$ cat src/rtl/uart_frame_rx.sv
// -----------------------------------------------------------------------------
// uart_frame_rx
//
// Byte-stream framer between the UART receive FIFO and the control block.
// Pops raw bytes from the FIFO and hunts for frames of the form
//     SYNC_BYTE, LEN, LEN payload bytes, CHK
// The payload is buffered internally and released on a valid/ready stream
// only after the check byte has matched. Bad, oversized or stalled frames
// are dropped and counted; nothing from a dropped frame ever reaches o_data.
//
// Optional feature (compile-time macro UART_FRAME_CRC8_EN):
//   undefined : CHK is the 8-bit XOR of all payload bytes.
//   defined   : CHK is CRC-8 over the payload (poly 0x07, init 0x00, MSB
//               first, no reflection, no final XOR), one byte per pop.
//   Ports and timing are identical in both builds.
//
// Ports:
//   i_clk        system clock
//   i_rst        synchronous active-high reset
//   i_data       head byte of the UART RX FIFO
//   i_rx_ready   UART RX FIFO holds a byte
//   o_req        pop strobe to the UART RX FIFO (byte captured same cycle)
//   o_data       payload byte to control
//   o_valid      o_data valid
//   o_last       final payload byte of the frame
//   i_ready      control accepts o_data
//   o_frame_ok   1-cycle pulse, good frame accepted
//   o_frame_err  1-cycle pulse, frame dropped
//   o_err_count  saturating dropped-frame counter
//
// Handshakes:
//   FIFO side : a byte is consumed on every cycle with o_req=1; i_data is
//               sampled on that same edge. o_req is never high two cycles
//               in a row, so the FIFO has a full cycle to present its next
//               head byte.
//   Out side  : a payload byte transfers on every edge with
//               o_valid=1 && i_ready=1. While o_valid=1 and i_ready=0,
//               o_data and o_last hold their value; o_valid never drops
//               before the transfer completes (except on i_rst).
//
// The FSM state is kept in the signal `state` (S_* encodings below).
// -----------------------------------------------------------------------------
module uart_frame_rx #(
    parameter logic [7:0] SYNC_BYTE      = 8'hA5,
    parameter int         MAX_LEN        = 64,
    parameter int         TIMEOUT_CYCLES = 50000
) (
    input  logic       i_clk,
    input  logic       i_rst,
    input  logic [7:0] i_data,
    input  logic       i_rx_ready,
    output logic       o_req,
    output logic [7:0] o_data,
    output logic       o_valid,
    output logic       o_last,
    input  logic       i_ready,
    output logic       o_frame_ok,
    output logic       o_frame_err,
    output logic [7:0] o_err_count
);

    // -------------------------------------------------------------------------
    // Derived constants
    // -------------------------------------------------------------------------
    localparam int            AW        = (MAX_LEN > 1) ? $clog2(MAX_LEN) : 1;
    localparam int            TW        = $clog2(TIMEOUT_CYCLES + 1);
    localparam logic [TW-1:0] TMO_LAST  = TW'(TIMEOUT_CYCLES - 1);
    localparam logic [7:0]    MAX_LEN_B = 8'(MAX_LEN);

    // FSM encodings
    localparam logic [2:0] S_HUNT    = 3'd0;
    localparam logic [2:0] S_LEN     = 3'd1;
    localparam logic [2:0] S_PAYLOAD = 3'd2;
    localparam logic [2:0] S_CHK     = 3'd3;
    localparam logic [2:0] S_DRAIN   = 3'd4;

    // -------------------------------------------------------------------------
    // State
    // -------------------------------------------------------------------------
    logic [2:0]    state;
    logic          req_q;         // o_req of the previous cycle
    logic [7:0]    len;           // payload length of the current frame
    logic [7:0]    wptr;          // buffer write pointer (PAYLOAD)
    logic [7:0]    rptr;          // buffer read pointer (DRAIN)
    logic [7:0]    chk;           // running checksum / CRC
    logic [TW-1:0] tmo_cnt;       // idle cycles since the last pop in a frame
    logic          frame_ok_q;
    logic          frame_err_q;
    logic [7:0]    err_count_q;

    logic [7:0]    buf_mem [MAX_LEN];

    // -------------------------------------------------------------------------
    // Checksum step: one payload byte folded into the accumulator.
    // -------------------------------------------------------------------------
    function automatic logic [7:0] chk_step(input logic [7:0] acc,
                                            input logic [7:0] d);
`ifdef UART_FRAME_CRC8_EN
        logic [7:0] r;
        // Byte-wise MSB-first CRC: XOR the byte in, then 8 shift steps.
        r = acc ^ d;
        for (int i = 0; i < 8; i++) begin
            r = r[7] ? ((r << 1) ^ 8'h07) : (r << 1);
        end
        return r;
`else
        return acc ^ d;
`endif
    endfunction

    // -------------------------------------------------------------------------
    // Combinational control
    // -------------------------------------------------------------------------
    logic       pop;
    logic       in_frame;
    logic       len_bad;
    logic       chk_bad;
    logic       tmo_hit;
    logic       err_det;
    logic [7:0] chk_next;
    logic [7:0] len_m1;

    // Pops are blocked while draining and in the cycle right after a pop.
    // Gating with i_rst keeps o_req at 0 while reset is held.
    assign o_req    = !i_rst && i_rx_ready && !req_q && (state != S_DRAIN);
    assign pop      = o_req;

    assign in_frame = (state == S_LEN) || (state == S_PAYLOAD) ||
                      (state == S_CHK);

    assign len_bad  = (i_data == 8'h00) || (i_data > MAX_LEN_B);
    assign chk_bad  = (i_data != chk);
    assign chk_next = chk_step(chk, i_data);
    assign len_m1   = len - 8'd1;

    // A pop in the same cycle as the timeout wins: the frame goes on.
    assign tmo_hit  = in_frame && !pop && (tmo_cnt == TMO_LAST);

    assign err_det  = tmo_hit ||
                      (pop && (state == S_LEN) && len_bad) ||
                      (pop && (state == S_CHK) && chk_bad);

    // -------------------------------------------------------------------------
    // Main FSM, pointers, checksum, timeout and error bookkeeping
    // -------------------------------------------------------------------------
    always_ff @(posedge i_clk) begin
        if (i_rst) begin
            state       <= S_HUNT;
            req_q       <= 1'b0;
            len         <= 8'h00;
            wptr        <= 8'h00;
            rptr        <= 8'h00;
            chk         <= 8'h00;
            tmo_cnt     <= '0;
            frame_ok_q  <= 1'b0;
            frame_err_q <= 1'b0;
            err_count_q <= 8'h00;
        end else begin
            req_q       <= o_req;
            frame_ok_q  <= 1'b0;
            // Error pulse appears in the cycle after detection.
            frame_err_q <= err_det;

            if (err_det && (err_count_q != 8'hFF)) begin
                err_count_q <= err_count_q + 8'd1;
            end

            // Timeout counter only runs between bytes inside a frame.
            if (!in_frame || pop) begin
                tmo_cnt <= '0;
            end else begin
                tmo_cnt <= tmo_cnt + TW'(1);
            end

            if (err_det) begin
                // Partial payload is abandoned; pointers are re-armed on the
                // next good LEN byte, so the stale buffer is never read.
                state <= S_HUNT;
            end else begin
                case (state)
                    S_HUNT: begin
                        // Non-SYNC bytes are dropped silently.
                        if (pop && (i_data == SYNC_BYTE)) begin
                            state <= S_LEN;
                        end
                    end

                    S_LEN: begin
                        // Out-of-range lengths are caught by err_det.
                        if (pop) begin
                            len   <= i_data;
                            wptr  <= 8'h00;
                            chk   <= 8'h00;
                            state <= S_PAYLOAD;
                        end
                    end

                    S_PAYLOAD: begin
                        if (pop) begin
                            chk  <= chk_next;
                            wptr <= wptr + 8'd1;
                            if (wptr == len_m1) begin
                                state <= S_CHK;
                            end
                        end
                    end

                    S_CHK: begin
                        // A mismatching check byte is caught by err_det.
                        if (pop) begin
                            frame_ok_q <= 1'b1;
                            rptr       <= 8'h00;
                            state      <= S_DRAIN;
                        end
                    end

                    S_DRAIN: begin
                        if (i_ready) begin
                            if (rptr == len_m1) begin
                                state <= S_HUNT;
                            end else begin
                                rptr <= rptr + 8'd1;
                            end
                        end
                    end

                    default: begin
                        state <= S_HUNT;
                    end
                endcase
            end
        end
    end

    // -------------------------------------------------------------------------
    // Payload buffer. No reset: contents are only read after a full frame
    // has been written and checked.
    // -------------------------------------------------------------------------
    always_ff @(posedge i_clk) begin
        if (pop && (state == S_PAYLOAD)) begin
            buf_mem[wptr[AW-1:0]] <= i_data;
        end
    end

    // -------------------------------------------------------------------------
    // Output stream. Data and last are forced to 0 outside DRAIN so the
    // idle bus is clean; inside DRAIN they depend only on rptr, which moves
    // solely on a completed transfer, so they hold under backpressure.
    // -------------------------------------------------------------------------
    assign o_valid     = (state == S_DRAIN);
    assign o_data      = o_valid ? buf_mem[rptr[AW-1:0]] : 8'h00;
    assign o_last      = o_valid && (rptr == len_m1);
    assign o_frame_ok  = frame_ok_q;
    assign o_frame_err = frame_err_q;
    assign o_err_count = err_count_q;

endmodule

$ cat config.mk
export PLATFORM = asap7
export DESIGN_NAME = uart_frame_rx
export DESIGN_NICKNAME = d
export VERILOG_FILES = /design/src/rtl/uart_frame_rx.sv
export SDC_FILE = /design/constraint.sdc
export NUM_CORES = 1
export LEC_CHECK = 0
export BUFFER_PORTS_ARGS = -buffer_cell BUFx2_ASAP7_75t_R
export CORE_MARGIN = 1
export CORE_UTILIZATION = 55
export CORNER = BC
export DETAILED_ROUTE_END_ITERATION = 12
export PLACE_DENSITY = 0.73
export SLEW_MARGIN = 30
export SYNTH_ARGS = -nofsm -noshare
export SYNTH_HDL_FRONTEND = slang
export SYNTH_SLANG_ARGS = --single-unit
$ cat constraint.sdc
# times in ps, capacitances in fF
create_clock -name i_clk -period 380 [get_ports i_clk]
set_clock_uncertainty 15 [all_clocks]
set_input_delay 38 -clock i_clk [delete_from_list [all_inputs] [get_ports i_clk]]
set_output_delay 38 -clock i_clk [all_outputs]
set_load 1 [all_outputs]
== Word-level counts from Yosys, hierarchy flattened ==
Memories as Yosys holds them, arrays and structs flattened. A register that Yosys moved wholly into a read port is not among the register bits.
Cells that the tools add are included.

* Add/sub/neg operators: 5
* Magnitude comparators: 1
* Equality and inequality tests: 19
* Multiplexer cells: 22
* Bitwise logic cells: 3
* Reduce and logical (&&, ||, !) cells: 34

{| class="wikitable"
|+ Operators by type and width
! kind !! count
|-
| $mux W8 || 6
|-
| $pmux W8 S2 || 3
|-
| $add A8 B1 Y8 const B || 3
|-
| $mux W3 || 7
|-
| $add A16 B1 Y16 const B || 1
|-
| $eq A16 B16 Y1 const B || 1
|-
| $eq A8 B8 Y1 || 2
|-
| $pmux W3 S5 || 1
|-
| $logic_and A1 B1 Y1 || 13
|-
| $mux W6 || 2
|-
| $ne A2 B2 Y1 const B || 6
|-
| $eq A8 B8 Y1 const B || 1
|-
| $gt A8 B7 Y1 const B || 1
|-
| $logic_not A8 Y1 || 1
|-
| $ne A8 B8 Y1 || 1
|-
| $ne A8 B8 Y1 const B || 1
|-
| $sub A8 B1 Y8 const B || 1
|-
| $xor A8 B8 Y8 || 1
|-
| $reduce_and A7 Y1 || 1
|-
| $eq A3 B2 Y1 const B || 2
|-
| $logic_or A1 B1 Y1 || 6
|-
| $reduce_and A5 Y1 || 1
|-
| $logic_not A1 Y1 || 4
|-
| $ne A2 B1 Y1 const B || 2
|-
| other kinds (11) || 16
|}

* Register bits: 62
* Memory bits (writable): 512
* Bits of input ports: 12
* Output and inout port bits: 21
* Logic and storage cells: 95
* Memories kept: 1

{| class="wikitable"
|+ Memories
! name !! words !! bits a word !! read ports !! clocked after memory_dff !! write ports !! RTL line !! source
|-
| buf_mem || 64 || 8 || 1 || 1 || 1 || 91 || <nowiki>logic [7:0] buf_mem [MAX_LEN];</nowiki>
|}

== Depth between registers and ports, before layout ==
Gate-level depths: netlist of the first run.

* Word-level depth: 13
* Gate-level depth with buffers: 10
* Gate-level depth less buffers: 7

== Least setup slack after synthesis of the first run ==
OpenSTA, ideal clock, no wires.

* Path type: flip-flop to output port
* From: register with a tool-made name
* To: output port o_data[4]
* Arrival: 228.8 ps
* Required time: 327.0 ps
* Slack: 98.2 ps
* Cell stages (with the launch flop): 11
* Path buffers: 4
* Path through: DFFHQNx1 > BUFx2 > BUFx2 > BUFx2 > BUFx2 > OA211x2 > OR3x1 > AO21x1 > AO21x1 > AND3x1 > OA21x2

{| class="wikitable"
|+ RTL lines
! element !! RTL line !! source
|-
| end, declared || 53 || <nowiki>output logic [7:0] o_data,</nowiki>
|}

==> impl_metrics.json, run 1 <==
{
  "num_antenna_cells": 0,
  "synth_top_area_share_pct": 40.5,
  "setup_viol": 8,
  "clock_latency_ps": 81,
  "cts_max_level": 1,
  "layout.nets": 3256,
  "routed_wl_mm": 9.35,
  "synth_nets": 3379,
  "yosys.area.top_type": "DFFHQNx1",
  "cts_tree": "built",
  "cts_num_sinks": 580,
  "cp-start-kind": "flop",
  "p_clk_share_pct": 41.5,
  "antenna_left": 0,
  "p_leak_nw": 341,
  "end_kind": "output pin",
  "netlist_instances": 3367,
  "synth_area_leaders": "DFFHQNx1 40%, NAND2x1 15%, OA21x2 13%",
  "wire_per_inst_um": 2.66,
  "worst_pin_slew_ps": 220,
  "firstDrtPassIters": 5,
  "power_w": 0.00427,
  "violations": "negative setup slack",
  "arrival_ps": 347,
  "p_sw_w": 0.000935,
  "numCtsBuffers": 31,
  "seq_area_um2": 169,
  "fmax_mhz": 2500,
  "ir_worst_vdd_mv": 10.4,
  "drc": 0,
  "worst_hold_slack_ps": 8.15,
  "via_per_inst": 8.27,
  "switching_share_pct": 21.9,
  "synth.most_common_cell": "NAND2x1",
  "crit_type": "flop to output pin",
  "initial_core_util_pct": 55.7,
  "grt_max_degree": 89,
  "status": "finished with violations",
  "final_util_pct": 57.9,
  "synth_common_cells": "699 x NAND2x1, 580 x DFFHQNx1, 522 x OA21x2",
  "rsz0062_at_grt": "true",
  "yosys_register_bits": 580,
  "clk_path_buf_depth": 3,
  "synth_area_um2": 418,
  "dieArea_um2": 874,
  "required_ps": 327,
  "cp_max_fo": 88,
  "synthToLayoutAreaGrowth_pct": 3.84,
  "async_reset_ff_share_pct": 0,
  "die_w_um": 29.6,
  "internal-power_w": 0.00333,
  "rows": 101,
  "seqPwrFrac_pct": 54.4,
  "initialDrtViolationCount": 655,
  "final_hold_viol_count": 0,
  "seq_area_frac_synth_pct": 40.5,
  "slew_headroom_pct": 31.3,
  "fillers": 3763,
  "grt_usage_pct": 12.3,
  "fin_crit_sh_pct": 105,
  "vias": 29100,
  "synthFlopType": "DFFHQNx1",
  "routabilityCongestion": 0.588,
  "maxSlewViolCount": 0,
  "path_clk_slew_ps": 16,
  "portBuffers": 32,
  "grt_pass1_wl_mm": 14.0,
  "combPwrFrac_pct": 4.1,
  "dp_hpwl_mm": 5.47,
  "ys_types": 40,
  "cap_violations": 0,
  "hp-class": "input pin to flop",
  "die_h_um": 29.6,
  "ys_warn_count": 1,
  "drive_above_1_share_pct": 33.9,
  "syn_area_per_cell_um2": 0.124,
  "finalCriticalPeriod_ps": 400,
  "core_um2": 750,
  "grt-ovfl-total": 0,
  "io_pins": 33,
  "grt_pass1_vias": 25700,
  "multi_input_area_um2": 211,
  "power.density_nw_per_um2": 9830,
  "fin_ws_ps": -20.3,
  "cts_root_buf": "BUFx8"
}
## power groups by stage
stage          sequential, W  combinational [W]  clock (W)
2_1_floorplan        0.00240           0.000146          0
3_3_place_gp         0.00240           0.000168          0
3_5_place_dp         0.00241           0.000169          0
4_1_cts              0.00232           0.000174    0.00177
5_1_grt              0.00232           0.000181    0.00184
6_report             0.00232           0.000176    0.00177
## layer usage
| metal | routed length, µm | global-route usage [%] |
|---|---|---|
| M6 | 0 | 0 |
| M7 | 3 | 0 |
| M4 | 997 | 1.82 |
| M5 | 144 | 1.45 |
| M3 | 4730 | 26.5 |
| M2 | 3480 | 30.0 |
## cell usage in the layout, fill, tap and decap left out, types with 9 or more instances in the layout
cell type  count
OR4x1         14
XOR2x2         9
OA21x2       522
BUFx3         53
AND2x2        15
AND4x1        14
AOI21x1       12
BUFx12f       17
BUFx2         61
NAND2x1      699
AO21x1       174
OR2x2         48
BUFx4f        11
OA211x2      268
XNOR2x2       17
BUFx16f       34
INVx1        303
NOR2x1        16
OR3x1        180
OAI21x1       12
DFFHQNx1     578
BUFx6f        13
AND3x1       128
## area by class of cell
cell class | count | share of cell area, %
inverter | 306 | 3.10
sequential | 580 | 39.0
timing repair buffer | 152 | 4.44
tap | 253 | 1.70
multi-input combinational | 2173 | 48.7
clock inverter | 5 | 0.141
clock buffer | 52 | 2.95
## cells by family after synthesis
group | after synthesis | synth area share (%)
flops | 580 | 40.5
xor+xnor | 31 | 1.21
buf+inv | 614 | 8.98
compound gates | 1003 | 25.1
simple gates | 1139 | 24.2
## worst max-delay path, cell delays in order (launching register included)
cell      delay (ps)
DFFHQNx2          53
BUFx12f           23
OA211x2           51
OR3x1             25
AND3x2            19
OA21x2            18
OA21x2            18
OA21x2            19
BUFx2             15
## registers in the layout (all words and copies together), names as in the netlist, named ones only
name and count:
tmo_cnt 16, o_err_count 8, wptr 8, rptr 8, o_frame_err 1, chk 8, len 8, buf_mem 512
state 3, req_q 1, o_frame_ok 1
## metrics by stage
| step | setup TNS (ps) | setup slack [ps] | instance area (µm²) | instances |
|---|---|---|---|---|
| final | -137 | -20.3 | 434 | 3521 |
| after global placement | 0 | 47.4 | 411 | 3412 |
| after global routing | -228 | -30.4 | 434 | 3521 |
| after floorplan | 0 | 98.2 | 418 | 3367 |
| after CTS | -51.6 | -7.61 | 431 | 3509 |
| after detailed placement | 0 | 50.4 | 411 | 3412 |
## path summary, 6_finish.rpt
kind                       start             end  depth (start not counted)  slack [ps]
hold / removal         i_data[1]          chk[1]                          6           8
setup reg to reg        state[2]   buf_mem[1][6]                          6          59
hold reg to reg   o_err_count[7]  o_err_count[7]                          1          24
setup / recovery            flop       o_data[3]                          8         -20
## what timing repair did
item,4_1_cts,5_1_grt
hold endpoints to repair,49,0
endpoints found under the setup margin,8,8
gates cloned,13,9
pin swaps,57,24
resized for setup,54,24
hold buffers,21,0
setup buffers,6,6
No activity file was read; power rests on OpenSTA's default activity.
==> run 2, diff against run 1 <==
--- a/constraint.sdc
+++ b/constraint.sdc
@@ -4,3 +4,3 @@
 set_input_delay 38 -clock i_clk [delete_from_list [all_inputs] [get_ports i_clk]]
 set_output_delay 38 -clock i_clk [all_outputs]
-set_load 1 [all_outputs]
+set_load 2 [all_outputs]
==> run 2 against run 1 <==
- the flow still finishes with violations (negative setup slack)
- flip-flop and latch count did not move
- register-to-register slack improved by 2 ps
- routed wire length fell by 1.1%
- critical path depth unchanged
- final cell count increased by 0.26%
- first-iteration DRC count grew 11%
- core utilization hardly changed
- worst hold slack got worse by 0.58 ps
- non-clock buffer count is 9 higher
- clock power is essentially flat
- combinational power hardly changed
- critical endpoint is now o_data[1]
- largest cell class unchanged
- largest power group unchanged
- highest routed layer is now M6
==> impl_metrics.json, run 2 (synthesized netlist as in run 1, its figures left out) <==
{
  "status": "finished with violations",
  "violations": "negative setup slack",
  "maxSlewViolCount": 0,
  "die_h_um": 29.6,
  "grt_pass1_vias": 25600,
  "drive_above_1_share_pct": 34.1,
  "arrival_ps": 363,
  "cpPeakStageDelay_ps": 56,
  "fillers": 3778,
  "wire_per_inst_um": 2.62,
  "vias": 29100,
  "numCtsBuffers": 30,
  "via_per_inst": 8.25,
  "grt-ovfl-total": 0,
  "grt_max_degree": 72,
  "end_kind": "output pin",
  "portBuffers": 32,
  "seqPwrFrac_pct": 54.0,
  "dp_hpwl_mm": 5.65,
  "grt_usage_pct": 12.1,
  "crit_type": "flop to output pin",
  "worst_hold_slack_ps": 7.57,
  "hp-class": "input pin to flop",
  "path_clk_slew_ps": 15,
  "power.density_nw_per_um2": 9910,
  "required_ps": 327,
  "combPwrFrac_pct": 4.1,
  "io_pins": 33,
  "finalCriticalPeriod_ps": 416,
  "internal-power_w": 0.00332,
  "firstDrtPassIters": 4,
  "rsz0062_at_grt": "true",
  "die_w_um": 29.6,
  "fin_ws_ps": -36.1,
  "cp-start-kind": "flop",
  "layout.nets": 3265,
  "fmax_mhz": 2400,
  "final_common_cell": "NAND2x1",
  "setup_viol": 8,
  "m4_length_um": 985,
  "switching_share_pct": 22.7,
  "power_w": 0.00430,
  "r2r_slack_ps": 61,
  "p_clk_share_pct": 42.0,
  "fin_crit_sh_pct": 110,
  "cp_max_fo": 57,
  "cts_num_sinks": 580,
  "initial_core_util_pct": 55.7,
  "final_cell_mix": "699 x NAND2x1, 578 x DFFHQNx1, 522 x OA21x2",
  "ir_worst_vdd_mv": 7.68,
  "core_um2": 750,
  "drt-m2-wl_mm": 3.49,
  "routed-wl-m3_mm": 4.64,
  "crit_chain": "BUFx10, OA211x2, OR3x1, AO21x1, AO21x1, AND3x1, OA21x2, BUFx2",
  "p_leak_nw": 337,
  "clk_path_buf_depth": 3,
  "cap_violations": 0,
  "worst_pin_slew_ps": 260,
  "synthToLayoutAreaGrowth_pct": 3.79,
  "p_sw_w": 0.000975,
  "slew_headroom_pct": 18.8,
  "slowest_stage": "OA211x2",
  "final_hold_viol_count": 0,
  "clock_latency_ps": 81,
  "rows": 101,
  "antenna_left": 0,
  "largest_reg_flops": 512,
  "dieArea_um2": 874,
  "grt_pass1_wl_mm": 13.7,
  "cts_tree": "built",
  "routabilityCongestion": 0.605,
  "cpMostUsedCell": "AO21x1",
  "initialDrtViolationCount": 727,
  "drc": 0,
  "cts_max_level": 1,
  "num_antenna_cells": 0,
  "cts_root_buf": "BUFx8",
  "routed_wl_mm": 9.24
}
-- run 2: cell types whose count changed in the layout (fill, tap and decap cells not counted), sizes merged --
cell / delta
CKINVDC: +2
INV: +10
BUF: -3
-- run 2: final timing paths --
check,start,endpoint,cells after the start
worst min-delay path,i_rst,o_err_count[7],6
worst max-delay path,flop,o_data[1],8
worst min register to register,o_err_count[7],o_err_count[7],1
worst max register to register,state[2],buf_mem[16][3],6
-- run 2: metrics by stage --
| stage | setup slack (ps) | setup TNS (ps) | cell area (µm²) | utilization, % | instances |
|---|---|---|---|---|---|
| floorplan | 96.5 | 0 | 418 | - | 3367 |
| global placement | 48.0 | 0 | 411 | 54.9 | 3422 |
| detailed placement | 48.5 | 0 | 411 | 54.9 | 3422 |
| CTS | -17.7 | -133 | 429 | 57.2 | 3505 |
| global route | -47.8 | -321 | 434 | 57.8 | 3530 |
| finish | -36.1 | -244 | 434 | 57.8 | 3530 |
-- run 2: area by class of cell --
class                      instances  area, µm²  area share (%)
clock inverter                    16       2.13           0.491
timing repair inverter             1     0.0875          0.0202
timing repair buffer             161       18.0            4.16
clock buffer                      40       12.1            2.78
sequential                       580        169            39.0
inverter                         306       13.5            3.11
tap                              253       7.38            1.70
multi-input combinational       2173        211            48.7
-- run 2: timing repair --
action,in CTS,in global routing
setup buffers,3,8
endpoints found under the hold margin,55,0
gates cloned,1,17
gates resized for setup,28,56
setup endpoints to repair,8,8
hold buffers,23,0
pin swaps,5,6
-- run 2: routing by layer --
layer / part of all wire, % / track usage [%] / vias to the layer above
M7: 0 / 0 / -
M6: 0.011 / 0 / 0
M5: 1.4 / 1.34 / 2
M4: 11 / 2.04 / 136
M3: 50 / 25.7 / 1860
M2: 38 / 29.8 / 16200
M1: - / - / 11000
-- run 2: power groups by stage --
stage | Sequential (W) | Clock (W) | Combinational [W]
2_1_floorplan | 0.00240 | 0 | 0.000146
3_3_place_gp | 0.00241 | 0 | 0.000166
3_5_place_dp | 0.00241 | 0 | 0.000167
4_1_cts | 0.00232 | 0.00181 | 0.000173
5_1_grt | 0.00232 | 0.00187 | 0.000180
6_report | 0.00232 | 0.00180 | 0.000174
-- run 2: worst max-delay path, delay by kind of cell (launching register included) --
kind	cells	cell delay, ps
AO/OA/AOI/OAI	4	113
flip-flops	1	56
buffers and inverters	2	43
AND/OR/NAND/NOR	2	37
==> run 3, diff against run 2 <==
--- a/config.mk
+++ b/config.mk
@@ -16,2 +16,3 @@
 export SYNTH_HDL_FRONTEND = slang
 export SYNTH_SLANG_ARGS = --single-unit
+export TNS_END_PERCENT = 1
==> constraint.sdc (replaced) <==
# times in ps, capacitances in fF
create_clock -name i_clk -period 488 [get_ports i_clk]
set_clock_uncertainty 15 [all_clocks]
set_input_delay 48.8 -clock i_clk [delete_from_list [all_inputs] [get_ports i_clk]]
set_output_delay 48.8 -clock i_clk [all_outputs]
set_load 0.5 [all_outputs]
==> run 3 against run 2 <==
- sequential share of layout area grew 1.2 points
- die area stayed put
- routed wire length is 6.1% lower
- the run now ends clean
- critical path depth grew 1
- first-iteration DRC count rose by 10%
==> impl_metrics.json, run 3 (synthesized netlist as in run 1, its figures left out) <==
{
  "drive_above_1_share_pct": 32.1,
  "final_common_cell": "NAND2x1",
  "grt_pass1_vias": 25000,
  "cap_violations": 0,
  "m4_length_um": 819,
  "rsz0062_at_grt": "false",
  "routabilityCongestion": 0.592,
  "power.density_nw_per_um2": 7860,
  "combPwrFrac_pct": 4.0,
  "dp_hpwl_mm": 5.37,
  "cp-start-kind": "flop",
  "path_clk_slew_ps": 16,
  "tns_ps": 0,
  "postLayoutCellArea_um2": 421,
  "clock_latency_ps": 81,
  "grt-ovfl-total": 0,
  "synthToLayoutAreaGrowth_pct": 0.691,
  "die_w_um": 29.6,
  "worst_pin_slew_ps": 221,
  "p_leak_nw": 315,
  "ir_worst_vdd_mv": 4.79,
  "cts_tree": "built",
  "portBuffers": 32,
  "wire_per_inst_um": 2.53,
  "drc": 0,
  "final_cell_mix": "699 x NAND2x1, 578 x DFFHQNx1, 522 x OA21x2",
  "finalCriticalPeriod_ps": 460,
  "routed-wl-m3_mm": 4.33,
  "vias": 28300,
  "slew_headroom_pct": 30.9,
  "status": "finished clean",
  "clk_path_buf_depth": 3,
  "fmax_mhz": 2170,
  "die_h_um": 29.6,
  "internal-power_w": 0.00258,
  "largest_reg_flops": 512,
  "rows": 101,
  "core_um2": 750,
  "layout.nets": 3174,
  "numCtsBuffers": 30,
  "antenna_left": 0,
  "cp_max_fo": 37,
  "fin_crit_sh_pct": 94.3,
  "initialDrtViolationCount": 803,
  "dieArea_um2": 874,
  "seqPwrFrac_pct": 54.7,
  "cts_root_buf": "BUFx8",
  "routed_wl_mm": 8.68,
  "grt_usage_pct": 11.7,
  "num_antenna_cells": 0,
  "crit_type": "flop to output pin",
  "cts_num_sinks": 580,
  "maxSlewViolCount": 0,
  "end_kind": "output pin",
  "switching_share_pct": 21.8,
  "initial_core_util_pct": 55.7,
  "via_per_inst": 8.24,
  "drt-m2-wl_mm": 3.39,
  "arrival_ps": 397,
  "grt_pass1_wl_mm": 13.3,
  "p_sw_w": 0.000721,
  "firstDrtPassIters": 4,
  "final_hold_viol_count": 0,
  "cts_max_level": 1,
  "dpl_cell_area_um2": 407,
  "setup_viol": 0,
  "hp-class": "input pin to flop",
  "grt_max_degree": 129,
  "worst_hold_slack_ps": 7.54,
  "required_ps": 424,
  "p_clk_share_pct": 41.3,
  "io_pins": 33
}
==> run 3: cell count changes in the layout (fill, tap and decap cells not counted), moves of 3 or more <==
cell / before / now
INVx6: 4 / 0
AND3x2: 6 / 2
CKINVDCx5p33: 3 / 0
BUFx24: 5 / 2
BUFx3: 63 / 22
AND3x1: 125 / 129
BUFx4f: 15 / 7
BUFx12: 2 / 5
BUFx12f: 15 / 0
BUFx2: 53 / 39
==> run 3: critical path, stage by stage (launching register included) <==
cell and delay [ps]:
DFFHQNx3 77, BUFx6f 33, BUFx6f 30, OA211x2 36
OR3x1 23, AND3x1 14, OR3x1 22, AND3x1 13
OA21x2 17, BUFx2 14
==> run 3: layout make-up <==
cell class                      instances  area, µm²
Fill cell                            3793        329
Multi-Input combinational cell       2173        211
Sequential cell                       580        169
Inverter                              306       13.4
Clock buffer                           48       12.6
Tap cell                              253       7.38
Timing Repair Buffer                   71       6.44
Clock inverter                          6      0.467
==> run 3: power groups by stage <==
stage	Combinational (W)	Clock [W]	Sequential (W)
2_1_floorplan	0.000114	0	0.00187
3_3_place_gp	0.000130	0	0.00187
3_5_place_dp	0.000131	0	0.00187
4_1_cts	0.000132	0.00137	0.00181
5_1_grt	0.000137	0.00142	0.00181
6_report	0.000132	0.00136	0.00181
==> run 3: layer usage <==
metal,part of all wire (%),global-route usage [%],vias to the layer above
M3,50,24.6,1655
M2,39,29.3,15800
M5,1.6,1.36,0
M1,-,-,10800
M4,9.4,1.36,110
M6,0,0,0
M7,0,0,-
==> run 3: worst paths after layout <==
path	startpoint	endpoint	slack [ps]	cells past startpoint
min reg2reg	len[7]	len[7]	29	2
max reg2reg	state[2]	buf_mem[40][6]	135	6
min	i_data[5]	buf_mem[21][5]	8	2
max	flop	o_data[4]	28	9
==> run 3: timing repair <==
item                                   in CTS  in global routing
gates resized for setup                     0                  0
setup buffers                               0                  0
setup endpoints to repair                   0                  0
endpoints found under the hold margin       9                  0
hold buffers                                4                  0
==> run 3: through the flow <==
step	instances	power, W	setup WS [ps]	utilization [%]
4_1_cts	3437	0.00331	38.9	56.1
5_1_grt	3437	0.00336	24.1	56.1
6_report	3437	0.00330	27.7	56.1
2_1_floorplan	3367	0.00199	196	-
3_3_place_gp	3379	0.00200	104	54.3
3_5_place_dp	3379	0.00200	99.5	54.3
